This run uses the ASAP7 PDK with modified .lib files. The gates' delay, capacitance and power values were changed, so the results differ from those of the original ASAP7. The other PDK files (.lef, .gds, wire RC) are unchanged.

$ cat src/rtl/i2c_byte_master.sv
// Byte-level I2C master PHY driven by start/stop/write/read command pulses.
//
// state   | meaning
// --------+----------------------------------------------------------
// IDLE    | bus released, waiting for a start command
// START   | (repeated) START condition, four quarter phases
// WBIT    | shifting out 8 data bits, MSB first
// WACK    | SDA released, slave ACK sampled
// RBIT    | SDA released, 8 data bits shifted in, MSB first
// RACK    | master drives the latched ACK/NACK bit
// STOP    | STOP condition, four quarter phases
// FREE    | bus-free wait after STOP, SCL and SDA released
// HOLD    | SCL low, SDA as left, ready for the next command
module i2c_byte_master #(
  parameter int BUS_FREE_TICKS = 4
) (
  input  logic       clk,
  input  logic       reset,
  input  logic       tick,
  input  logic       start,
  input  logic       stop,
  input  logic       write,
  input  logic       read,
  input  logic [7:0] data_in,
  input  logic       ack_in,
  output logic       busy,
  output logic       done,
  output logic       ack_err,
  output logic [7:0] data_out,
  output logic       scl,
  output logic       sda_oe,
  input  logic       sda_i
);

  localparam logic [3:0] S_IDLE  = 4'd0;
  localparam logic [3:0] S_START = 4'd1;
  localparam logic [3:0] S_WBIT  = 4'd2;
  localparam logic [3:0] S_WACK  = 4'd3;
  localparam logic [3:0] S_RBIT  = 4'd4;
  localparam logic [3:0] S_RACK  = 4'd5;
  localparam logic [3:0] S_STOP  = 4'd6;
  localparam logic [3:0] S_FREE  = 4'd7;
  localparam logic [3:0] S_HOLD  = 4'd8;

  localparam logic [3:0] FREE_LOAD = 4'(BUS_FREE_TICKS - 1);

  logic [3:0] state;
  logic [1:0] phase;
  logic [2:0] bit_cnt;
  logic [3:0] free_cnt;
  logic [7:0] shreg;
  logic [7:0] data_l;
  logic       ack_l;
  logic       ack_s;
  logic       pend_start;
  logic       pend_wr;
  logic       pend_rd;
  logic       cmd_take;

  // Ready for a command only when parked; a bare stop/write/read in IDLE is dropped.
  always_comb begin
    busy     = (state != S_IDLE) && (state != S_HOLD);
    cmd_take = tick && !busy && ((state == S_HOLD) || start);
  end

  // Command dispatch, quarter-phase sequencing and bus pin drive.
  always_ff @(posedge clk) begin
    if (!reset) begin
      state      <= S_IDLE;
      phase      <= 2'd0;
      bit_cnt    <= 3'd0;
      free_cnt   <= 4'd0;
      shreg      <= 8'h00;
      data_l     <= 8'h00;
      ack_l      <= 1'b0;
      ack_s      <= 1'b0;
      pend_start <= 1'b0;
      pend_wr    <= 1'b0;
      pend_rd    <= 1'b0;
      done       <= 1'b0;
      ack_err    <= 1'b0;
      data_out   <= 8'h00;
      scl        <= 1'b1;
      sda_oe     <= 1'b0;
    end else begin
      done <= 1'b0;
      if (cmd_take) begin
        data_l <= data_in;
        ack_l  <= ack_in;
        phase  <= 2'd0;
        if (stop) begin
          state      <= S_STOP;
          pend_start <= start;
          pend_wr    <= write;
          pend_rd    <= read;
        end else if (start) begin
          state      <= S_START;
          pend_start <= 1'b0;
          pend_wr    <= write;
          pend_rd    <= read;
        end else if (write) begin
          state   <= S_WBIT;
          shreg   <= data_in;
          bit_cnt <= 3'd7;
          pend_wr <= 1'b0;
          pend_rd <= 1'b0;
        end else if (read) begin
          state   <= S_RBIT;
          bit_cnt <= 3'd7;
          pend_rd <= 1'b0;
        end
      end else if (tick) begin
        phase <= phase + 2'd1;
        case (state)
          S_START: begin
            case (phase)
              2'd0: begin scl <= 1'b0; sda_oe <= 1'b0; end
              2'd1: scl <= 1'b1;
              2'd2: sda_oe <= 1'b1;
              default: begin
                scl <= 1'b0;
                // write wins over read; the losing read is discarded
                if (pend_wr) begin
                  state   <= S_WBIT;
                  shreg   <= data_l;
                  bit_cnt <= 3'd7;
                  pend_wr <= 1'b0;
                  pend_rd <= 1'b0;
                end else if (pend_rd) begin
                  state   <= S_RBIT;
                  bit_cnt <= 3'd7;
                  pend_rd <= 1'b0;
                end else begin
                  state <= S_HOLD;
                end
              end
            endcase
          end
          S_WBIT: begin
            case (phase)
              2'd0: begin scl <= 1'b0; sda_oe <= ~shreg[7]; end
              2'd1: scl <= 1'b1;
              2'd2: scl <= 1'b1;
              default: begin
                scl   <= 1'b0;
                shreg <= {shreg[6:0], 1'b0};
                if (bit_cnt == 3'd0) state <= S_WACK;
                else bit_cnt <= bit_cnt - 3'd1;
              end
            endcase
          end
          S_WACK: begin
            case (phase)
              2'd0: begin scl <= 1'b0; sda_oe <= 1'b0; end
              2'd1: scl <= 1'b1;
              2'd2: ack_s <= sda_i;
              default: begin
                scl     <= 1'b0;
                done    <= 1'b1;
                ack_err <= ack_s;
                state   <= S_HOLD;
              end
            endcase
          end
          S_RBIT: begin
            case (phase)
              2'd0: begin scl <= 1'b0; sda_oe <= 1'b0; end
              2'd1: scl <= 1'b1;
              2'd2: shreg <= {shreg[6:0], sda_i};
              default: begin
                scl <= 1'b0;
                if (bit_cnt == 3'd0) state <= S_RACK;
                else bit_cnt <= bit_cnt - 3'd1;
              end
            endcase
          end
          S_RACK: begin
            case (phase)
              2'd0: begin scl <= 1'b0; sda_oe <= ~ack_l; end
              2'd1: scl <= 1'b1;
              2'd2: scl <= 1'b1;
              default: begin
                scl      <= 1'b0;
                done     <= 1'b1;
                ack_err  <= 1'b0;
                data_out <= shreg;
                state    <= S_HOLD;
              end
            endcase
          end
          S_STOP: begin
            case (phase)
              2'd0: begin scl <= 1'b0; sda_oe <= 1'b1; end
              2'd1: scl <= 1'b1;
              2'd2: sda_oe <= 1'b0;
              default: begin
                free_cnt <= FREE_LOAD;
                state    <= S_FREE;
              end
            endcase
          end
          S_FREE: begin
            if (free_cnt == 4'd0) begin
              phase <= 2'd0;
              if (pend_start) begin
                state      <= S_START;
                pend_start <= 1'b0;
              end else begin
                state   <= S_IDLE;
                pend_wr <= 1'b0;
                pend_rd <= 1'b0;
              end
            end else begin
              free_cnt <= free_cnt - 4'd1;
            end
          end
          default: ;
        endcase
      end
    end
  end

endmodule

$ cat config.mk
export PLATFORM = asap7
export DESIGN_NAME = i2c_byte_master
export DESIGN_NICKNAME = d
export VERILOG_FILES = /design/src/rtl/i2c_byte_master.sv
export SDC_FILE = /design/constraint.sdc
export NUM_CORES = 1
export LEC_CHECK = 0
export ABC_CLOCK_PERIOD_IN_PS = 240
export BC_NLDM_LIB_FILES = /design/modified/asap7sc7p5t_AO_RVT_FF_nldm_211120.lib /design/modified/asap7sc7p5t_INVBUF_RVT_FF_nldm_220122.lib /design/modified/asap7sc7p5t_OA_RVT_FF_nldm_211120.lib /design/modified/asap7sc7p5t_SIMPLE_RVT_FF_nldm_211120.lib /design/modified/asap7sc7p5t_SEQ_RVT_FF_nldm_220123.lib
export BUFFER_PORTS_ARGS = -buffer_cell BUFx2_ASAP7_75t_R
export CAP_MARGIN = 0
export CORE_MARGIN = 1
export CORE_UTILIZATION = 53
export CORNER = BC
export CTS_CLUSTER_SIZE = 28
export DETAILED_ROUTE_END_ITERATION = 16
export GPL_TIMING_DRIVEN = 0
export PLACE_DENSITY = 0.77
export REMOVE_ABC_BUFFERS = 1
export SYNTH_ARGS = -nofsm -noshare
export SYNTH_HDL_FRONTEND = slang
export SYNTH_SLANG_ARGS = --single-unit
$ cat constraint.sdc
# times in ps, capacitances in fF
create_clock -name clk -period 240 [get_ports clk]
set_input_delay 48 -clock clk [delete_from_list [all_inputs] [get_ports clk]]
set_output_delay 48 -clock clk [all_outputs]
set_load 2 [all_outputs]
$ cat asap7_excerpts/config.mk
# From asap7/config.mk (excerpt)
# The design's config.mk overrides what is set with ?=.
export DONT_USE_CELLS          = *x1p*_ASAP7* *xp*_ASAP7*
export DONT_USE_CELLS          += SDF* ICG*
export MIN_ROUTING_LAYER       ?= M2
export MIN_CLK_ROUTING_LAYER   ?= M4
export MAX_ROUTING_LAYER       ?= M7
$ cat asap7_excerpts/tech.lef
# From asap7/lef/asap7_tech_1x_201209.lef (excerpt)
LAYER M1
  TYPE ROUTING ;
  DIRECTION VERTICAL ;
  PITCH 0.036 ;
  WIDTH 0.018 ;
END M1
LAYER M2
  TYPE ROUTING ;
  DIRECTION HORIZONTAL ;
  WIDTH 0.018 ;
  PITCH 0.045 0.036 ;
END M2
LAYER M3
  TYPE ROUTING ;
  DIRECTION VERTICAL ;
  PITCH 0.036 ;
  WIDTH 0.018 ;
END M3
LAYER M4
  TYPE ROUTING ;
  DIRECTION HORIZONTAL ;
  PITCH 0.048 ;
  WIDTH 0.024 ;
END M4
LAYER M5
  TYPE ROUTING ;
  DIRECTION VERTICAL ;
  PITCH 0.048 ;
  WIDTH 0.024 ;
END M5
LAYER M6
  TYPE ROUTING ;
  DIRECTION HORIZONTAL ;
  PITCH 0.064 ;
  WIDTH 0.032 ;
END M6
LAYER M7
  TYPE ROUTING ;
  DIRECTION VERTICAL ;
  PITCH 0.064 ;
  WIDTH 0.032 ;
  TYPE ROUTING ;
  DIRECTION VERTICAL ;
END M7
# From asap7/lef/asap7sc7p5t_28_R_1x_220121a.lef (excerpt)
SITE asap7sc7p5t
  CLASS CORE ;
  SIZE 0.054 BY 0.270 ;
END asap7sc7p5t
$ cat asap7_excerpts/setRC.tcl
# From asap7/setRC.tcl (excerpt)
# kohm/um and fF/um, for estimates until the routed wires are extracted.
set_layer_rc -layer M2 -resistance 4.62311E-02 -capacitance 1.84542E-01
set_layer_rc -layer M3 -resistance 3.63251E-02 -capacitance 1.53955E-01
set_layer_rc -layer M4 -resistance 2.03083E-02 -capacitance 1.89434E-01
set_layer_rc -layer M5 -resistance 1.93005E-02 -capacitance 1.71593E-01
set_layer_rc -layer M6 -resistance 1.18619E-02 -capacitance 1.76146E-01
set_layer_rc -layer M7 -resistance 1.25311E-02 -capacitance 1.47030E-01
set_wire_rc -signal -resistance 3.23151E-02 -capacitance 1.73323E-01
set_wire_rc -clock -resistance 5.13971E-02 -capacitance 1.44549E-01
$ cat asap7_excerpts/modified/cells.lib
/* Modified .lib (not the original ASAP7 values) */
/* Excerpt of the modified library that the flow read. It holds, for a selection of cell families,
   the type with the most instances after synthesis of run 1. Some cells of the worst setup path
   after layout of run 1 are included. Delay tables are given for some arcs of that path, cut to the
   rows and columns near its slews and loads. Where several tables fit an arc's edges, the slowest
   sets its delay; tables that set no delay on this path are left out. Further tables are examples,
   with their first few index points only. Units and nominal conditions, the same in each file, are
   given once. Everything else is left out. */
/* /design/modified/asap7sc7p5t_AO_RVT_FF_nldm_211120.lib (modified) */
library (asap7sc7p5t_AO_RVT_FF_nldm_211120) {
  delay_model : table_lookup;
  capacitive_load_unit (1,ff);
  leakage_power_unit : "1pW";
  time_unit : "1ps";
  voltage_unit : "1V";
  input_threshold_pct_fall : 50;
  input_threshold_pct_rise : 50;
  nom_voltage : 0.77;
  output_threshold_pct_fall : 50;
  output_threshold_pct_rise : 50;
  slew_lower_threshold_pct_fall : 10;
  slew_lower_threshold_pct_rise : 10;
  slew_upper_threshold_pct_fall : 90;
  slew_upper_threshold_pct_rise : 90;
  lu_table_template (delay_template_7x7_x1) {
    variable_1 : input_net_transition;
    variable_2 : total_output_net_capacitance;
  }
  cell (AO21x1_ASAP7_75t_R) {
    area : 0.08748;
    leakage_power () {
      value : 141.886;
    }
    pin (Y) {
      direction : output;
      function : "(A1 * A2) + (B)";
    }
    pin (A1) {
      direction : input;
      capacitance : 0.570407;
    }
    pin (A2) {
      direction : input;
      capacitance : 0.583439;
    }
    pin (B) {
      direction : input;
      capacitance : 0.583706;
    }
  }
  cell (AO31x2_ASAP7_75t_R) {
    area : 0.23328;
    pin (Y) {
      direction : output;
      function : "(A1 * A2 * A3) + (B)";
      timing () {
        related_pin : "A3";
        timing_sense : positive_unate;
        timing_type : combinational;
        cell_fall (delay_template_7x7_x1) {
          index_1 ("20, 40, 80");
          index_2 ("1.44, 2.88");
          values ( \
            "19.4794, 21.855", \
            "23.0406, 25.4915", \
            "28.1401, 30.7092" \
          );
        }
      }
    }
    pin (A1) {
      direction : input;
      capacitance : 1.13768;
    }
    pin (A2) {
      direction : input;
      capacitance : 1.06506;
    }
    pin (A3) {
      direction : input;
      capacitance : 1.05579;
    }
    pin (B) {
      direction : input;
      capacitance : 0.916293;
    }
  }
}
/* /design/modified/asap7sc7p5t_INVBUF_RVT_FF_nldm_220122.lib (modified) */
library (asap7sc7p5t_INVBUF_RVT_FF_nldm_211120) {
  lu_table_template (delay_template_7x7_x1) {
    variable_1 : input_net_transition;
    variable_2 : total_output_net_capacitance;
  }
  cell (BUFx2_ASAP7_75t_R) {
    area : 0.0729;
    leakage_power () {
      value : 178.306;
    }
    pin (Y) {
      direction : output;
      function : "A";
    }
    pin (A) {
      direction : input;
      capacitance : 0.640517;
    }
  }
  cell (BUFx3_ASAP7_75t_R) {
    area : 0.08748;
    pin (Y) {
      direction : output;
      function : "A";
      timing () {
        related_pin : "A";
        timing_sense : positive_unate;
        timing_type : combinational;
        cell_fall (delay_template_7x7_x1) {
          index_1 ("10, 20, 40");
          index_2 ("1.44, 2.88");
          values ( \
            "10.7556, 12.0126", \
            "13.1613, 14.4154", \
            "16.7364, 18.0909" \
          );
        }
      }
    }
    pin (A) {
      direction : input;
      capacitance : 0.769799;
    }
  }
  cell (INVx1_ASAP7_75t_R) {
    area : 0.04374;
    leakage_power () {
      value : 80.562;
    }
    pin (Y) {
      direction : output;
      function : "!A";
      timing () {
        related_pin : "A";
        timing_sense : negative_unate;
        timing_type : combinational;
        cell_rise (delay_template_7x7_x1) {
          index_1 ("5, 10, 20");
          index_2 ("0.72, 1.44");
          values ( \
            "6.17767, 8.52665", \
            "7.93568, 10.5269", \
            "10.4236, 13.8655" \
          );
        }
      }
    }
    pin (A) {
      direction : input;
      capacitance : 0.608507;
    }
  }
}
/* /design/modified/asap7sc7p5t_OA_RVT_FF_nldm_211120.lib (modified) */
library (asap7sc7p5t_OA_RVT_FF_nldm_211120) {
  lu_table_template (delay_template_7x7_x1) {
    variable_1 : input_net_transition;
    variable_2 : total_output_net_capacitance;
  }
  power_lut_template (power_template_7x7_x1) {
    variable_1 : input_transition_time;
    variable_2 : total_output_net_capacitance;
  }
  cell (OA211x2_ASAP7_75t_R) {
    area : 0.11664;
    leakage_power () {
      value : 193.371;
    }
    pin (Y) {
      direction : output;
      function : "(A1 * B * C) + (A2 * B * C)";
      timing () {
        related_pin : "B";
        timing_sense : positive_unate;
        timing_type : combinational;
        when : "(A1 * !A2 * C)";
        cell_rise (delay_template_7x7_x1) {
          index_1 ("10, 20");
          index_2 ("1.44, 2.88, 5.76");
          values ( \
            "25.8358, 29.3693, 35.2472", \
            "28.462, 31.9961, 37.8691" \
          );
        }
      }
      internal_power () {
        related_pin : "C";
        when : "(!A1 * A2 * B)";
        rise_power (power_template_7x7_x1) {
          index_1 ("5, 10, 20");
          index_2 ("1.44, 2.88");
          values ( \
            "0.20559, 0.210965", \
            "0.203684, 0.208876", \
            "0.201317, 0.205704" \
          );
        }
      }
    }
    pin (A1) {
      direction : input;
      capacitance : 0.730574;
    }
    pin (A2) {
      direction : input;
      capacitance : 0.770066;
    }
    pin (B) {
      direction : input;
      capacitance : 0.589973;
    }
    pin (C) {
      direction : input;
      capacitance : 0.603802;
    }
  }
}
/* /design/modified/asap7sc7p5t_SIMPLE_RVT_FF_nldm_211120.lib (modified) */
library (asap7sc7p5t_SIMPLE_RVT_FF_nldm_250407) {
  lu_table_template (delay_template_7x7) {
    variable_1 : input_net_transition;
    variable_2 : total_output_net_capacitance;
  }
  power_lut_template (power_template_7x7) {
    variable_1 : input_transition_time;
    variable_2 : total_output_net_capacitance;
  }
  cell (AND4x1_ASAP7_75t_R) {
    area : 0.10206;
    cell_leakage_power : 118.047;
    leakage_power () {
      value : 118.047;
    }
    pin (Y) {
      direction : output;
      function : "(A * B * C * D)";
      timing () {
        related_pin : "A";
        timing_sense : positive_unate;
        timing_type : combinational;
        cell_rise (delay_template_7x7) {
          index_1 ("5, 10, 20");
          index_2 ("0.72, 1.44, 2.88");
          values ( \
            "23.9832, 27.6187, 33.7214", \
            "25.4418, 29.0756, 35.1631", \
            "28.7067, 32.324, 38.3931" \
          );
        }
      }
    }
    pin (A) {
      direction : input;
      capacitance : 0.604983;
    }
    pin (B) {
      direction : input;
      capacitance : 0.56475;
    }
    pin (C) {
      direction : input;
      capacitance : 0.563142;
    }
    pin (D) {
      direction : input;
      capacitance : 0.579652;
    }
  }
  cell (NAND2x1_ASAP7_75t_R) {
    area : 0.08748;
    cell_leakage_power : 156.269;
    leakage_power () {
      value : 156.269;
    }
    pin (Y) {
      direction : output;
      function : "(!A) + (!B)";
      timing () {
        related_pin : "B";
        timing_sense : negative_unate;
        timing_type : combinational;
        cell_rise (delay_template_7x7) {
          index_1 ("20, 40, 80, 160");
          index_2 ("0.72, 1.44");
          values ( \
            "8.84066, 11.2992", \
            "11.7301, 14.9512", \
            "16.0596, 20.3009", \
            "22.7504, 28.2071" \
          );
        }
      }
      internal_power () {
        related_pin : "B";
        rise_power (power_template_7x7) {
          index_1 ("5, 10, 20");
          index_2 ("0.72, 1.44, 2.88");
          values ( \
            "0.163165, 0.178392, 0.192325", \
            "0.148816, 0.162027, 0.177394", \
            "0.143743, 0.151647, 0.16225" \
          );
        }
      }
    }
    pin (A) {
      direction : input;
      capacitance : 1.29478;
    }
    pin (B) {
      direction : input;
      capacitance : 1.29666;
    }
  }
  cell (NOR2x1_ASAP7_75t_R) {
    area : 0.08748;
    cell_leakage_power : 98.168;
    leakage_power () {
      value : 98.168;
    }
    pin (Y) {
      direction : output;
      function : "(!A * !B)";
      timing () {
        related_pin : "A";
        timing_sense : negative_unate;
        timing_type : combinational;
        cell_rise (delay_template_7x7) {
          index_1 ("5, 10");
          index_2 ("0.72, 1.44, 2.88");
          values ( \
            "4.66781, 5.96741, 8.50925", \
            "5.50625, 6.84733, 9.40188" \
          );
        }
      }
    }
    pin (A) {
      direction : input;
      capacitance : 1.02407;
    }
    pin (B) {
      direction : input;
      capacitance : 1.03794;
    }
  }
  cell (OR4x1_ASAP7_75t_R) {
    area : 0.10206;
    cell_leakage_power : 178.92;
    leakage_power () {
      value : 178.92;
    }
    pin (Y) {
      direction : output;
      function : "(A) + (B) + (C) + (D)";
    }
    pin (A) {
      direction : input;
      capacitance : 0.860578;
    }
    pin (B) {
      direction : input;
      capacitance : 0.803875;
    }
    pin (C) {
      direction : input;
      capacitance : 0.802158;
    }
    pin (D) {
      direction : input;
      capacitance : 0.82588;
    }
  }
  cell (OR4x2_ASAP7_75t_R) {
    area : 0.11664;
    pin (Y) {
      direction : output;
      function : "(A) + (B) + (C) + (D)";
      timing () {
        related_pin : "D";
        timing_sense : positive_unate;
        timing_type : combinational;
        cell_fall (delay_template_7x7) {
          index_1 ("5, 10, 20");
          index_2 ("11.52, 23.04, 46.08");
          values ( \
            "34.1005, 44.4702, 63.7134", \
            "34.6613, 45.0372, 64.2739", \
            "35.6938, 46.0807, 65.2996" \
          );
        }
      }
    }
    pin (A) {
      direction : input;
      capacitance : 0.860608;
    }
    pin (B) {
      direction : input;
      capacitance : 0.804301;
    }
    pin (C) {
      direction : input;
      capacitance : 0.801305;
    }
    pin (D) {
      direction : input;
      capacitance : 0.824927;
    }
  }
  cell (XOR2x2_ASAP7_75t_R) {
    area : 0.16038;
    cell_leakage_power : 277.587;
    leakage_power () {
      value : 277.587;
    }
    pin (Y) {
      direction : output;
      function : "(A * !B) + (!A * B)";
      timing () {
        related_pin : "B";
        timing_sense : non_unate;
        timing_type : combinational;
        cell_rise (delay_template_7x7) {
          index_1 ("5, 10");
          index_2 ("2.88, 5.76");
          values ( \
            "29.2757, 34.2489", \
            "31.0998, 36.0605" \
          );
        }
      }
    }
    pin (A) {
      direction : input;
      capacitance : 1.20495;
    }
    pin (B) {
      direction : input;
      capacitance : 1.30891;
    }
  }
}
/* /design/modified/asap7sc7p5t_SEQ_RVT_FF_nldm_220123.lib (modified) */
library (asap7sc7p5t_SEQ_RVT_FF_nldm_220123) {
  lu_table_template (delay_template_7x7) {
    variable_1 : input_net_transition;
    variable_2 : total_output_net_capacitance;
  }
  power_lut_template (passive_power_template_7x1) {
    variable_1 : input_transition_time;
  }
  cell (DFFHQNx1_ASAP7_75t_R) {
    area : 0.2916;
    leakage_power () {
      value : 307.424;
    }
    pin (QN) {
      direction : output;
      function : "IQN";
    }
    pin (CLK) {
      direction : input;
      capacitance : 0.568991;
      internal_power () {
        when : "(!D * !QN)";
        fall_power (passive_power_template_7x1) {
          index_1 ("5, 10, 20");
          values ( \
            "0.430663, 0.427187, 0.424093" \
          );
        }
      }
    }
    pin (D) {
      direction : input;
      capacitance : 0.677272;
    }
    ff (IQN,IQNN) {
      clocked_on : "CLK";
      next_state : "!D";
    }
  }
  cell (DFFHQNx2_ASAP7_75t_R) {
    area : 0.30618;
    pin (QN) {
      direction : output;
      function : "IQN";
      timing () {
        related_pin : "CLK";
        timing_sense : non_unate;
        timing_type : rising_edge;
        cell_fall (delay_template_7x7) {
          index_1 ("10, 20, 40");
          index_2 ("1.44, 2.88");
          values ( \
            "34.8212, 38.2513", \
            "37.1179, 40.5475", \
            "40.4403, 43.8671" \
          );
        }
      }
    }
    pin (CLK) {
      direction : input;
      capacitance : 0.568935;
    }
    pin (D) {
      direction : input;
      capacitance : 0.677493;
    }
    ff (IQN,IQNN) {
      clocked_on : "CLK";
      next_state : "!D";
    }
  }
}
# results with the modified .lib
## The excerpt's cells in the synthesized netlist of run 1

Instances and area:

| library cell | count | area (um^2) |
|---|---|---|
| DFFHQNx1 | 46 | 13.414 |
| NAND2x1 | 39 | 3.412 |
| OA211x2 | 38 | 4.432 |
| INVx1 | 36 | 1.575 |
| AO21x1 | 28 | 2.449 |
| BUFx2 | 21 | 1.531 |
| AND4x1 | 13 | 1.327 |
| NOR2x1 | 9 | 0.787 |
| OR4x1 | 8 | 0.816 |
| XOR2x2 | 2 | 0.321 |
| BUFx3 | 2 | 0.175 |
| AO31x2 | 1 | 0.233 |
| types not in the excerpt (17) | 77 | 8.165 |
| all cells | 320 | 38.637 |

## Worst setup path after layout of run 1, arc by arc

With extracted wires. A load is pins plus wire; the timer also models wire resistance, so a delay can differ from the table's value at that load.

- Path type: register to register
- Clock arrival at the launching flip-flop: 33.1 ps

Arc by arc:

| library cell | pins | transitions | input wire delay (ps) | slew at the input (ps) | load capacitance (fF) | arc delay (ps) |
|---|---|---|---|---|---|---|
| DFFHQNx2 | CLK->QN | rise->fall | 0.0 | 27.0 | 2.83 | 41.5 |
| BUFx3 | A->Y | fall->fall | 0.2 | 17.5 | 2.68 | 13.5 |
| XOR2x2 | B->Y | fall->rise | 0.3 | 6.6 | 5.46 | 34.1 |
| NAND2x1 | B->Y | rise->fall | 0.4 | 23.4 | 12.14 | 28.7 |
| AO31x2 | A3->Y | fall->fall | 2.7 | 54.8 | 0.96 | 24.1 |
| OR4x2 | D->Y | fall->fall | 0.1 | 6.9 | 18.76 | 36.7 |
| NAND2x1 | B->Y | fall->rise | 7.4 | 49.3 | 0.70 | 12.6 |
| OA211x2 | B->Y | rise->rise | 0.0 | 13.7 | 0.87 | 25.4 |

- Arrival: 260.9 ps
- Data required time: 265.5 ps
- Path slack: 4.6 ps

# results with the modified .lib
==> metrics.md, run 1 <==
| Metric | Value |
|---|---|
| Max Slew Vio Count | 0 |
| DRT Pass-1 Iters | 4 |
| Share of layout cells above drive strength 1 | 0.3824 |
| Post-Syn Area | 38.64 um^2 |
| Num rows | 31 |
| #FFs+latches synth | 46 |
| Main combinational cell family by area after synthesis | compound AO/OA/AOI/OAI gates |
| Skew final | 3.534 ps |
| Avg Inst Size Synth | 0.1207 um^2 |
| Dominant cell type by area after synthesis | DFFHQNx1 |
| Crit start category | register |
| Die area | 111.0 um^2 |
| Worst Path Max Fanout | 16 |
| Final min period | 235.4 ps |
| First-pass GRT wire length | 1.237 mm |
| Vias in the first global route | 2,775 |
| Ys async rst share | 0 |
| Simple-gate share of the synthesized area | 0.2513 |
| Number of buffers created by CTS | 5 |
| Post-layout util | 0.6125 |
| M3 wire len | 376 um |
| Adder-cell share of the synthesized area | 0 |
| CP required | 266 ps |
| Initial core utilization | 0.5445 |
| Placed wire-length estimate | 494.6 um |
| Post-route DRC violation count | 0 |
| Area grow syn2layout | 12.49% |
| GRT Total Usage | 0.08402 |
| Peak supply drop | 7.561 mV |
| Synth area leaders | DFFHQNx1, OA211x2, NAND2x1 |
| Most frequent cells in the layout | DFFHQNx1, NAND2x1, OA211x2 |
| # IOs | 30 |
| Post-Syn Instances | 320 |
| Die Width | 10.54 um |
| Hold Crit Class | in -> reg |
| Library cells used by synthesis | 29 |
| Final Hold Viols | 0 |
| Die Y | 10.54 um |
| Clk sink count | 46 |
| FMAX | 4248 MHz |
| Layout Nets | 369 |
| CTS root buf | BUFx2 |
| Max cap viols | 0 |
| Setup Viol. Count Final | 0 |
| Total number of vias | 3,009 |
| N_diodes | 0 |
| # port buffers | 29 |
| WL M4 | 63 um |
| Htree depth | 2 |
| Worst-margin pin slew | 134.5 ps |
| Power Density | 30,750 nW/um^2 |
| Status | finished clean |
| Sequential fraction of the synthesis area | 0.3472 |
| Commonest non-fill, non-tap cell in the layout | DFFHQNx1 |
| Crit path DAT | 261 ps |
| Max-slew headroom | 0.5796 |
| Post-synthesis xor/xnor area fraction | 0.008302 |
| Placement Cell Area | 40.71 um^2 |
| Element type at the critical path end | register |
| Clk pin slew, worst setup/hold paths | 28 ps |
| Antenna viol nets, final | 0 |
| Lkg Pwr | 57.79 nW |
| Drt initial violations | 89 |
| Via-to-Cell Ratio | 7.251 |
| Post-layout instance area | 43.46 um^2 |
| Synth top area share | 0.3472 |
| Wl on M2 | 293 um |
| Compound-cell area share of the yosys netlist | 0.3030 |
| Fin crit share | 0.9808 |
| Crit Path Category | reg -> reg |
| Core area | 70.96 um^2 |
| Max Buffers Root-to-Sink | 2 |
| Warnings from Yosys | 1 |
| Total gr overflow | 0 |
| GPL Wtd Cong | 0.5228 |
| RSZ-0062 raised after global routing | false |
| Worst skew pair latency | 34 ps |
| Largest net degree at the start of global routing | 50 |
| WL per Instance | 1.822 um |
| Top_reg_cell synth | DFFHQNx1 |
| CTS tree | done |
| Routed Wire Length | 756 um |
## sequential cells by signal, indices dropped and copies added, names as in the netlist, 2 cells and up
register  flops
bit_cnt       3
phase         2
data_out      8
state         4
data_l        8
shreg         8
free_cnt      4
## cell usage after synthesis, types with 2 or more instances
master	n
OA21x2	7
OR4x1	8
AO221x1	3
DFFHQNx1	46
OR3x1	6
AND3x1	13
BUFx2	21
AO21x1	28
OR2x2	5
OA211x2	38
INVx1	36
AOI21x1	11
NAND2x1	39
AO32x1	4
AO33x2	3
AND2x2	12
OAI21x1	6
XOR2x2	2
BUFx3	2
NOR2x1	9
AND4x1	13
## kinds of logic (layout without fill, tap and decap cells)
| logic type | after synthesis | in the layout |
|---|---|---|
| flops | 46 | 46 |
| buf+inv | 61 | 93 |
| compound gates | 104 | 105 |
| xor+xnor | 2 | 2 |
| simple gates | 107 | 107 |
## layer usage
metal  up-vias  track usage  part of all wire
M5           0      0.02318             0.030
M4          29      0.02300             0.083
M3         162       0.1705              0.50
M1        1199            -                 -
M7           -            0                 0
M6           0            0                 0
M2        1619       0.1902              0.39
## area by class of cell
| cell class | instances | area, um^2 |
|---|---|---|
| Fill cell | 375 | 27.50 |
| Multi-Input combinational cell | 214 | 21.97 |
| Sequential cell | 46 | 13.47 |
| Timing Repair Buffer | 48 | 3.922 |
| Tap cell | 62 | 1.808 |
| Inverter | 37 | 1.633 |
| Clock buffer | 5 | 0.3645 |
| Clock inverter | 3 | 0.2916 |
## critical path, cell delays in order, from the launching register on
cell,delay (ps)
DFFHQNx2,41
BUFx3,14
XOR2x2,34
NAND2x1,29
AO31x2,24
OR4x2,37
NAND2x1,13
OA211x2,25
## metrics by stage
| step | std cells | total power [W] | worst slack, ps | hold slack [ps] | TNS [ps] |
|---|---|---|---|---|---|
| global placement | 387 | 0.001109 | -159.5 | 40.45 | -4037 |
| finish | 415 | 0.001337 | 4.598 | 33.50 | 0 |
| detailed placement | 387 | 0.001113 | -158.2 | 41.37 | -3977 |
| floorplan | 296 | 0.001013 | -121.3 | 39.18 | -2776 |
| global route | 415 | 0.001386 | 0.4299 | 31.34 | 0 |
| CTS | 411 | 0.001314 | 1.668 | 32.42 | 0 |
## final timing paths
path	cells after the start	end	slack [ps]	from
max	7	shreg[1]$_SDFFE_PN0P_	5	state[2]$_SDFFE_PN0P_
max reg2reg	7	shreg[1]$_SDFFE_PN0P_	5	state[2]$_SDFFE_PN0P_
min	2	pend_wr$_SDFFE_PN0P_	33	write
min reg2reg	2	free_cnt[3]$_SDFFE_PN0P_	43	free_cnt[3]$_SDFFE_PN0P_
## power breakdown
group	total, W	switching (W)	internal [W]
Clock	0.000140	0.000112	0.0000279
Sequential	0.000316	0.0000715	0.000244
Combinational	0.000881	0.000516	0.000365
Total	0.00134	0.000700	0.000637
## timing repair
action,4_1_cts,5_1_grt
hold endpoints to repair,0,0
hold buffers,0,0
endpoints found under the setup margin,39,2
gates cloned,1,0
gates resized for setup,8,2
pin swaps,2,2
setup buffers,15,4
Power figures use the tool's default switching activity.
==> run 2, diff against run 1 <==
--- a/config.mk
+++ b/config.mk
@@ -15,8 +15,9 @@
 export CTS_CLUSTER_SIZE = 28
 export DETAILED_ROUTE_END_ITERATION = 16
 export GPL_TIMING_DRIVEN = 0
-export PLACE_DENSITY = 0.77
+export PLACE_DENSITY = 0.85
 export REMOVE_ABC_BUFFERS = 1
+export SLEW_MARGIN = 30
 export SYNTH_ARGS = -nofsm -noshare
 export SYNTH_HDL_FRONTEND = slang
 export SYNTH_SLANG_ARGS = --single-unit
==> constraint.sdc (replaced) <==
# times in ps, capacitances in fF
create_clock -name clk -period 240 [get_ports clk]
set_input_delay 48 -clock clk [delete_from_list [all_inputs] [get_ports clk]]
set_output_delay 48 -clock clk [all_outputs]
set_load 5 [all_outputs]
# results with the modified .lib
==> run 2 against run 1 <==
  * Sequential cell count did not move
  * Hold slack worse by 0.24 ps
  * Sequential power up 3%
  * Maximum frequency down 0.61%
  * Non-clock buffer count grew 1
  * Routed wire length decreased by 0.40%
  * Final cell count unchanged
  * Register-to-register slack about the same
==> metrics.md, run 2 (same netlist as run 1, synthesis figures left out) <==
| Metric | Value |
|---|---|
| Status | finished clean (unchanged) |
| GRT Total Usage | 0.08550 (was 0.08402) |
| Htree depth | 2 (unchanged) |
| CP required | 265 ps (was 266 ps) |
| Power Density | 31,060 nW/um^2 (was 30,750 nW/um^2) |
| Top Registers | data_l: 8 flops, data_out: 8 flops, shreg: 8 flops (unchanged) |
| N_diodes | 0 (unchanged) |
| Crit start category | register (unchanged) |
| DRT Pass-1 Iters | 4 (unchanged) |
| Share of layout cells above drive strength 1 | 0.3824 (unchanged) |
| Die area | 111.0 um^2 (unchanged) |
| WL M4 | 66 um (was 63 um) |
| Post-route DRC violation count | 0 (unchanged) |
| Skew final | 4.415 ps (was 3.534 ps) |
| Setup Viol. Count Final | 0 (unchanged) |
| Num rows | 31 (unchanged) |
| Filler Cells Inserted | 354 (was 375) |
| Wl on M2 | 271 um (was 293 um) |
| Number of buffers created by CTS | 5 (unchanged) |
| # port buffers | 29 (unchanged) |
| Max cap viols | 0 (unchanged) |
| Max Slew Vio Count | 0 (unchanged) |
| Final Hold Viols | 0 (unchanged) |
| Die Y | 10.54 um (unchanged) |
| FF-to-FF End | shreg[2]$_SDFFE_PN0P_ (was shreg[1]$_SDFFE_PN0P_) |
| Post-Place Setup Slack | -82.92 ps (was -158.2 ps) |
| First-pass GRT wire length | 1.268 mm (was 1.237 mm) |
| Crit Path Category | reg -> reg (unchanged) |
| Largest net degree at the start of global routing | 50 (unchanged) |
| Hold Path End | pend_wr$_SDFFE_PN0P_ (unchanged) |
| GPL Wtd Cong | 0.5387 (was 0.5228) |
| Total number of vias | 3,072 (was 3,009) |
| Drt initial violations | 118 (was 89) |
| Total gr overflow | 0 (unchanged) |
| Die Width | 10.54 um (unchanged) |
| WHS | 33.26 ps (was 33.50 ps) |
| Core area | 70.96 um^2 (unchanged) |
| Commonest non-fill, non-tap cell in the layout | DFFHQNx1 (unchanged) |
| Worst skew pair latency | 35 ps (was 34 ps) |
| Setup TNS | 0 ps (unchanged) |
| M3 wire len | 383 um (was 376 um) |
| Max-slew headroom | 0.6534 (was 0.5796) |
| CTS tree | done (unchanged) |
| Crit path DAT | 262 ps (was 261 ps) |
| Vias in the first global route | 2,825 (was 2,775) |
| Fin crit share | 0.9868 (was 0.9808) |
| Clk sink count | 46 (unchanged) |
| Reg-to-Reg Start | state[2]$_SDFFE_PN0P_ (unchanged) |
| Worst-margin pin slew | 110.9 ps (was 134.5 ps) |
| Peak supply drop | 7.011 mV (was 7.561 mV) |
| Most frequent cells in the layout | DFFHQNx1, NAND2x1, OA211x2 (unchanged) |
| Via-to-Cell Ratio | 7.402 (was 7.251) |
| Worst Path Max Fanout | 16 (unchanged) |
| Hold buffers post-CTS | 0 (unchanged) |
| Reg2reg path depth | 7 (unchanged) |
| Element type at the critical path end | register (unchanged) |
| Clk pin slew, worst setup/hold paths | 26 ps (was 28 ps) |
| R2R setup slack | 3 ps (was 5 ps) |
| Placed wire-length estimate | 511.5 um (was 494.6 um) |
| Hold Crit Class | in -> reg (unchanged) |
| Final min period | 236.8 ps (was 235.4 ps) |
| CTS root buf | BUFx2 (unchanged) |
| Layout Nets | 369 (unchanged) |
| Routed Wire Length | 753 um (was 756 um) |
| Lkg Pwr | 58.62 nW (was 57.79 nW) |
| Area grow syn2layout | 12.79% (was 12.49%) |
| Antenna viol nets, final | 0 (unchanged) |
| Final worst slack | 3.157 ps (was 4.598 ps) |
| FMAX | 4222 MHz (was 4248 MHz) |
| # IOs | 30 (unchanged) |
| Max Buffers Root-to-Sink | 2 (unchanged) |
| WL per Instance | 1.814 um (was 1.822 um) |
| HP Start | write (unchanged) |
| Hold depth | 2 (unchanged) |
| Initial core utilization | 0.5445 (unchanged) |
-- run 2: where the power goes --
| part | internal (W) | switching, W | total [W] |
|---|---|---|---|
| Clock | 0.0000261 | 0.000109 | 0.000135 |
| Combinational | 0.000371 | 0.000524 | 0.000895 |
| Sequential | 0.000244 | 0.0000803 | 0.000324 |
| Total | 0.000641 | 0.000712 | 0.00135 |
-- run 2: layout make-up --
cell class | instances | area (um^2) | share of cell area
Tap cell | 62 | 1.808 | 0.04149
Multi-Input combinational cell | 213 | 21.91 | 0.5028
Timing Repair Buffer | 49 | 4.155 | 0.09535
Clock inverter | 3 | 0.2333 | 0.005353
Sequential cell | 46 | 13.47 | 0.3091
Inverter | 37 | 1.633 | 0.03747
Clock buffer | 5 | 0.3645 | 0.008364
-- run 2: through the flow --
step                total power, W  cell area (um^2)  utilization  instances
floorplan                 0.001026             36.79            -        296
global placement          0.001122             40.71       0.5737        387
detailed placement        0.001136             41.00       0.5778        389
CTS                       0.001322             43.05       0.6067        409
global route              0.001398             43.58       0.6141        415
finish                    0.001354             43.58       0.6141        415
-- run 2: critical path: stages, from the launching register on --
cell and delay (ps):
DFFHQNx2 42, BUFx6f 13, XOR2x2 36, NAND2x1 29, AO31x2 24, OR4x2 39
NAND2x1 12, OA211x2 25
-- run 2: per-layer routing --
layer	vias to the layer above	track usage	part of all wire
M7	-	0	0
M6	0	0	0
M5	0	0.03040	0.042
M4	29	0.01935	0.088
M3	212	0.1766	0.51
M2	1634	0.1879	0.36
M1	1197	-	-
-- run 2: how the worst max path moves through the flow --
stage                                from                        to  slack [ps]  depth (start not counted)
floorplan           state[0]$_SDFFE_PN0P_     state[1]$_SDFFE_PN0P_        -121                          6
global placement    state[0]$_SDFFE_PN0P_     state[1]$_SDFFE_PN0P_        -157                          6
detailed placement  state[0]$_SDFFE_PN0P_  data_out[4]$_SDFFE_PN0P_         -83                          4
CTS                 state[3]$_SDFFE_PN0P_   bit_cnt[0]$_SDFFE_PN0P_           2                          8
global route        state[2]$_SDFFE_PN0P_     shreg[1]$_SDFFE_PN0P_        -0.2                          7
finish              state[2]$_SDFFE_PN0P_     shreg[2]$_SDFFE_PN0P_           3                          7
-- run 2: timing repair --
action | in CTS | in global routing
resized for setup | 10 | 0
pin swaps | 1 | 1
setup buffers | 12 | 6
setup endpoints to repair | 37 | 6
==> run 3, diff against run 2 <==
--- a/config.mk
+++ b/config.mk
@@ -16,7 +16,6 @@
 export DETAILED_ROUTE_END_ITERATION = 16
 export GPL_TIMING_DRIVEN = 0
 export PLACE_DENSITY = 0.85
-export REMOVE_ABC_BUFFERS = 1
 export SLEW_MARGIN = 30
 export SYNTH_ARGS = -nofsm -noshare
 export SYNTH_HDL_FRONTEND = slang
# results with the modified .lib
==> run 3 against run 2 <==
  * Largest cell class unchanged
  * Global-route usage up 0.52 points
  * Routed wire length increased by 7.0%
  * Sequential power is 4% lower
  * Sequential cell count unchanged
  * Critical path depth grew 1
==> metrics.md, run 3 (same netlist as run 1, synthesis figures left out) <==
| Metric | Value |
|---|---|
| Status | finished clean (unchanged) |
| Initial core utilization | 0.5445 (unchanged) |
| Commonest non-fill, non-tap cell in the layout | BUFx2 (was DFFHQNx1) |
| Crit path DAT | 266 ps (was 262 ps) |
| Antenna viol nets, final | 0 (unchanged) |
| Max-slew headroom | 0.8438 (was 0.6534) |
| Die Y | 10.54 um (unchanged) |
| # port buffers | 28 (was 29) |
| Reg2reg path depth | 8 (was 7) |
| First-pass GRT wire length | 1.313 mm (was 1.268 mm) |
| WHS | 32.99 ps (was 33.26 ps) |
| Most frequent cells in the layout | BUFx2, DFFHQNx1, NAND2x1, OA211x2, INVx1 (was DFFHQNx1, NAND2x1, OA211x2) |
| Placed wire-length estimate | 584.7 um (was 511.5 um) |
| Total number of vias | 3,191 (was 3,072) |
| Clk sink count | 46 (unchanged) |
| Via-to-Cell Ratio | 7.562 (was 7.402) |
| Max cap viols | 0 (unchanged) |
| Final min period | 233.6 ps (was 236.8 ps) |
| Skew final | 3.833 ps (was 4.415 ps) |
| Hold Crit Class | in -> reg (unchanged) |
| Clk pin slew, worst setup/hold paths | 27 ps (was 26 ps) |
| Core area | 70.96 um^2 (unchanged) |
| Die Width | 10.54 um (unchanged) |
| GPL Wtd Cong | 0.5501 (was 0.5387) |
| CP required | 273 ps (was 265 ps) |
| M3 wire len | 404 um (was 383 um) |
| HP Start | write (unchanged) |
| Area grow syn2layout | 12.94% (was 12.79%) |
| Worst-margin pin slew | 49.97 ps (was 110.9 ps) |
| FF-to-FF End | data_out[4]$_SDFFE_PN0P_ (was shreg[2]$_SDFFE_PN0P_) |
| Wl on M2 | 295 um (was 271 um) |
| Lkg Pwr | 56.85 nW (was 58.62 nW) |
| WL per Instance | 1.910 um (was 1.814 um) |
| Crit Path Category | reg -> reg (unchanged) |
| Number of buffers created by CTS | 5 (unchanged) |
| Layout Nets | 376 (was 369) |
| Worst skew pair latency | 34 ps (was 35 ps) |
| Setup Viol. Count Final | 0 (unchanged) |
| Post-Place Setup Slack | -26.26 ps (was -82.92 ps) |
| Routed Wire Length | 806 um (was 753 um) |
| Worst Path Max Fanout | 10 (was 16) |
| Hold buffers post-CTS | 0 (unchanged) |
| Crit start category | register (unchanged) |
| DRT Pass-1 Iters | 4 (unchanged) |
| Total gr overflow | 0 (unchanged) |
| Top Registers | data_l: 8 flops, data_out: 8 flops, shreg: 8 flops (unchanged) |
| Placed Cells | 410 (was 389) |
| Fin crit share | 0.9733 (was 0.9868) |
| Die area | 111.0 um^2 (unchanged) |
| CTS root buf | BUFx2 (unchanged) |
| Final worst slack | 6.402 ps (was 3.157 ps) |
| Max Slew Vio Count | 0 (unchanged) |
| Share of layout cells above drive strength 1 | 0.3889 (was 0.3824) |
| Vias in the first global route | 2,875 (was 2,825) |
| Element type at the critical path end | register (unchanged) |
| Hold Path End | pend_wr$_SDFFE_PN0P_ (unchanged) |
| WL M4 | 84 um (was 66 um) |
| Num rows | 31 (unchanged) |
| Non-filler cells, final | 422 (was 415) |
| Hold depth | 2 (unchanged) |
| # IOs | 30 (unchanged) |
| Power Density | 30,770 nW/um^2 (was 31,060 nW/um^2) |
| Synth Net Count | 337 |
| CTS tree | done (unchanged) |
| Peak supply drop | 7.155 mV (was 7.011 mV) |
| Reg-to-Reg Start | state[2]$_SDFFE_PN0P_ (unchanged) |
| R2R setup slack | 6 ps (was 3 ps) |
| Post-route DRC violation count | 0 (unchanged) |
| GRT Total Usage | 0.09072 (was 0.08550) |
| Drt initial violations | 101 (was 118) |
| Max Buffers Root-to-Sink | 2 (unchanged) |
| Largest net degree at the start of global routing | 15 (was 50) |
| N_diodes | 0 (unchanged) |
| Final Hold Viols | 0 (unchanged) |
| RSZ-0062 raised after global routing | false |
| FMAX | 4281 MHz (was 4222 MHz) |
| Htree depth | 2 (unchanged) |
-- run 3: cell types whose count changed in the layout (fill, tap and decap cells not counted), sizes merged --
cell / previous run / this run
BUF: 54 / 61
-- run 3: power breakdown --
group	internal [W]	switching [W]	leakage [nW]	total (W)
Combinational	0.000356	0.000541	40.6	0.000897
Sequential	0.000242	0.0000682	15.4	0.000311
Clock	0.0000260	0.000109	0.849	0.000135
-- run 3: worst max-delay path: stages, from the launching register on --
cell and delay, ps:
DFFHQNx1 40, BUFx2 23, INVx2 15, AND4x2 40, AND4x1 30, BUFx2 20
BUFx2 23, NAND2x1 7, OA211x2 31
-- run 3: layout make-up --
type	count	area [um^2]
clock buffers	5	0.3645
inverters	37	1.662
flip-flops and latches	46	13.43
clock inverters	3	0.2333
multi-input cells	213	21.88
fillers	393	27.32
repair buffers	33	2.479
plain buffers	23	1.779
well taps	62	1.808
-- run 3: how the worst max path moves through the flow --
stage	slack, ps	depth (start not counted)	start	to
2_1_floorplan	-3	8	tick	state[1]$_SDFFE_PN0P_
3_3_place_gp	-25	9	tick	state[1]$_SDFFE_PN0P_
3_5_place_dp	-26	9	tick	state[1]$_SDFFE_PN0P_
4_1_cts	1	8	state[1]$_SDFFE_PN0P_	shreg[3]$_SDFFE_PN0P_
5_1_grt	0.3	10	state[0]$_SDFFE_PN0P_	shreg[2]$_SDFFE_PN0P_
6_report	6	8	state[2]$_SDFFE_PN0P_	data_out[4]$_SDFFE_PN0P_
-- run 3: repair_timing --
| item | 4_1_cts | 5_1_grt |
|---|---|---|
| hold endpoints to repair | 0 | 0 |
| gates resized for setup | 3 | 4 |
| setup endpoints to repair | 16 | 12 |
| setup buffers | 4 | 1 |
| pin swaps | 1 | 0 |
-- run 3: per-stage QoR --
stage	TNS, ps	instance area, um^2	total power [W]	util
CTS	0	43.57	0.001331	0.6139
finish	0	43.64	0.001343	0.6150
floorplan	-6.899	38.64	0.001073	-
global route	0	43.64	0.001386	0.6150
detailed placement	-300.1	42.49	0.001178	0.5987
global placement	-280.3	42.49	0.001168	0.5987
-- run 3: per-layer routing --
metal,share of wire,vias up,track usage
M1,-,1211,-
M2,0.37,1713,0.2075
M3,0.50,240,0.1850
M4,0.10,27,0.02118
M5,0.027,0,0.02508
M6,0,0,0
M7,0,-,0
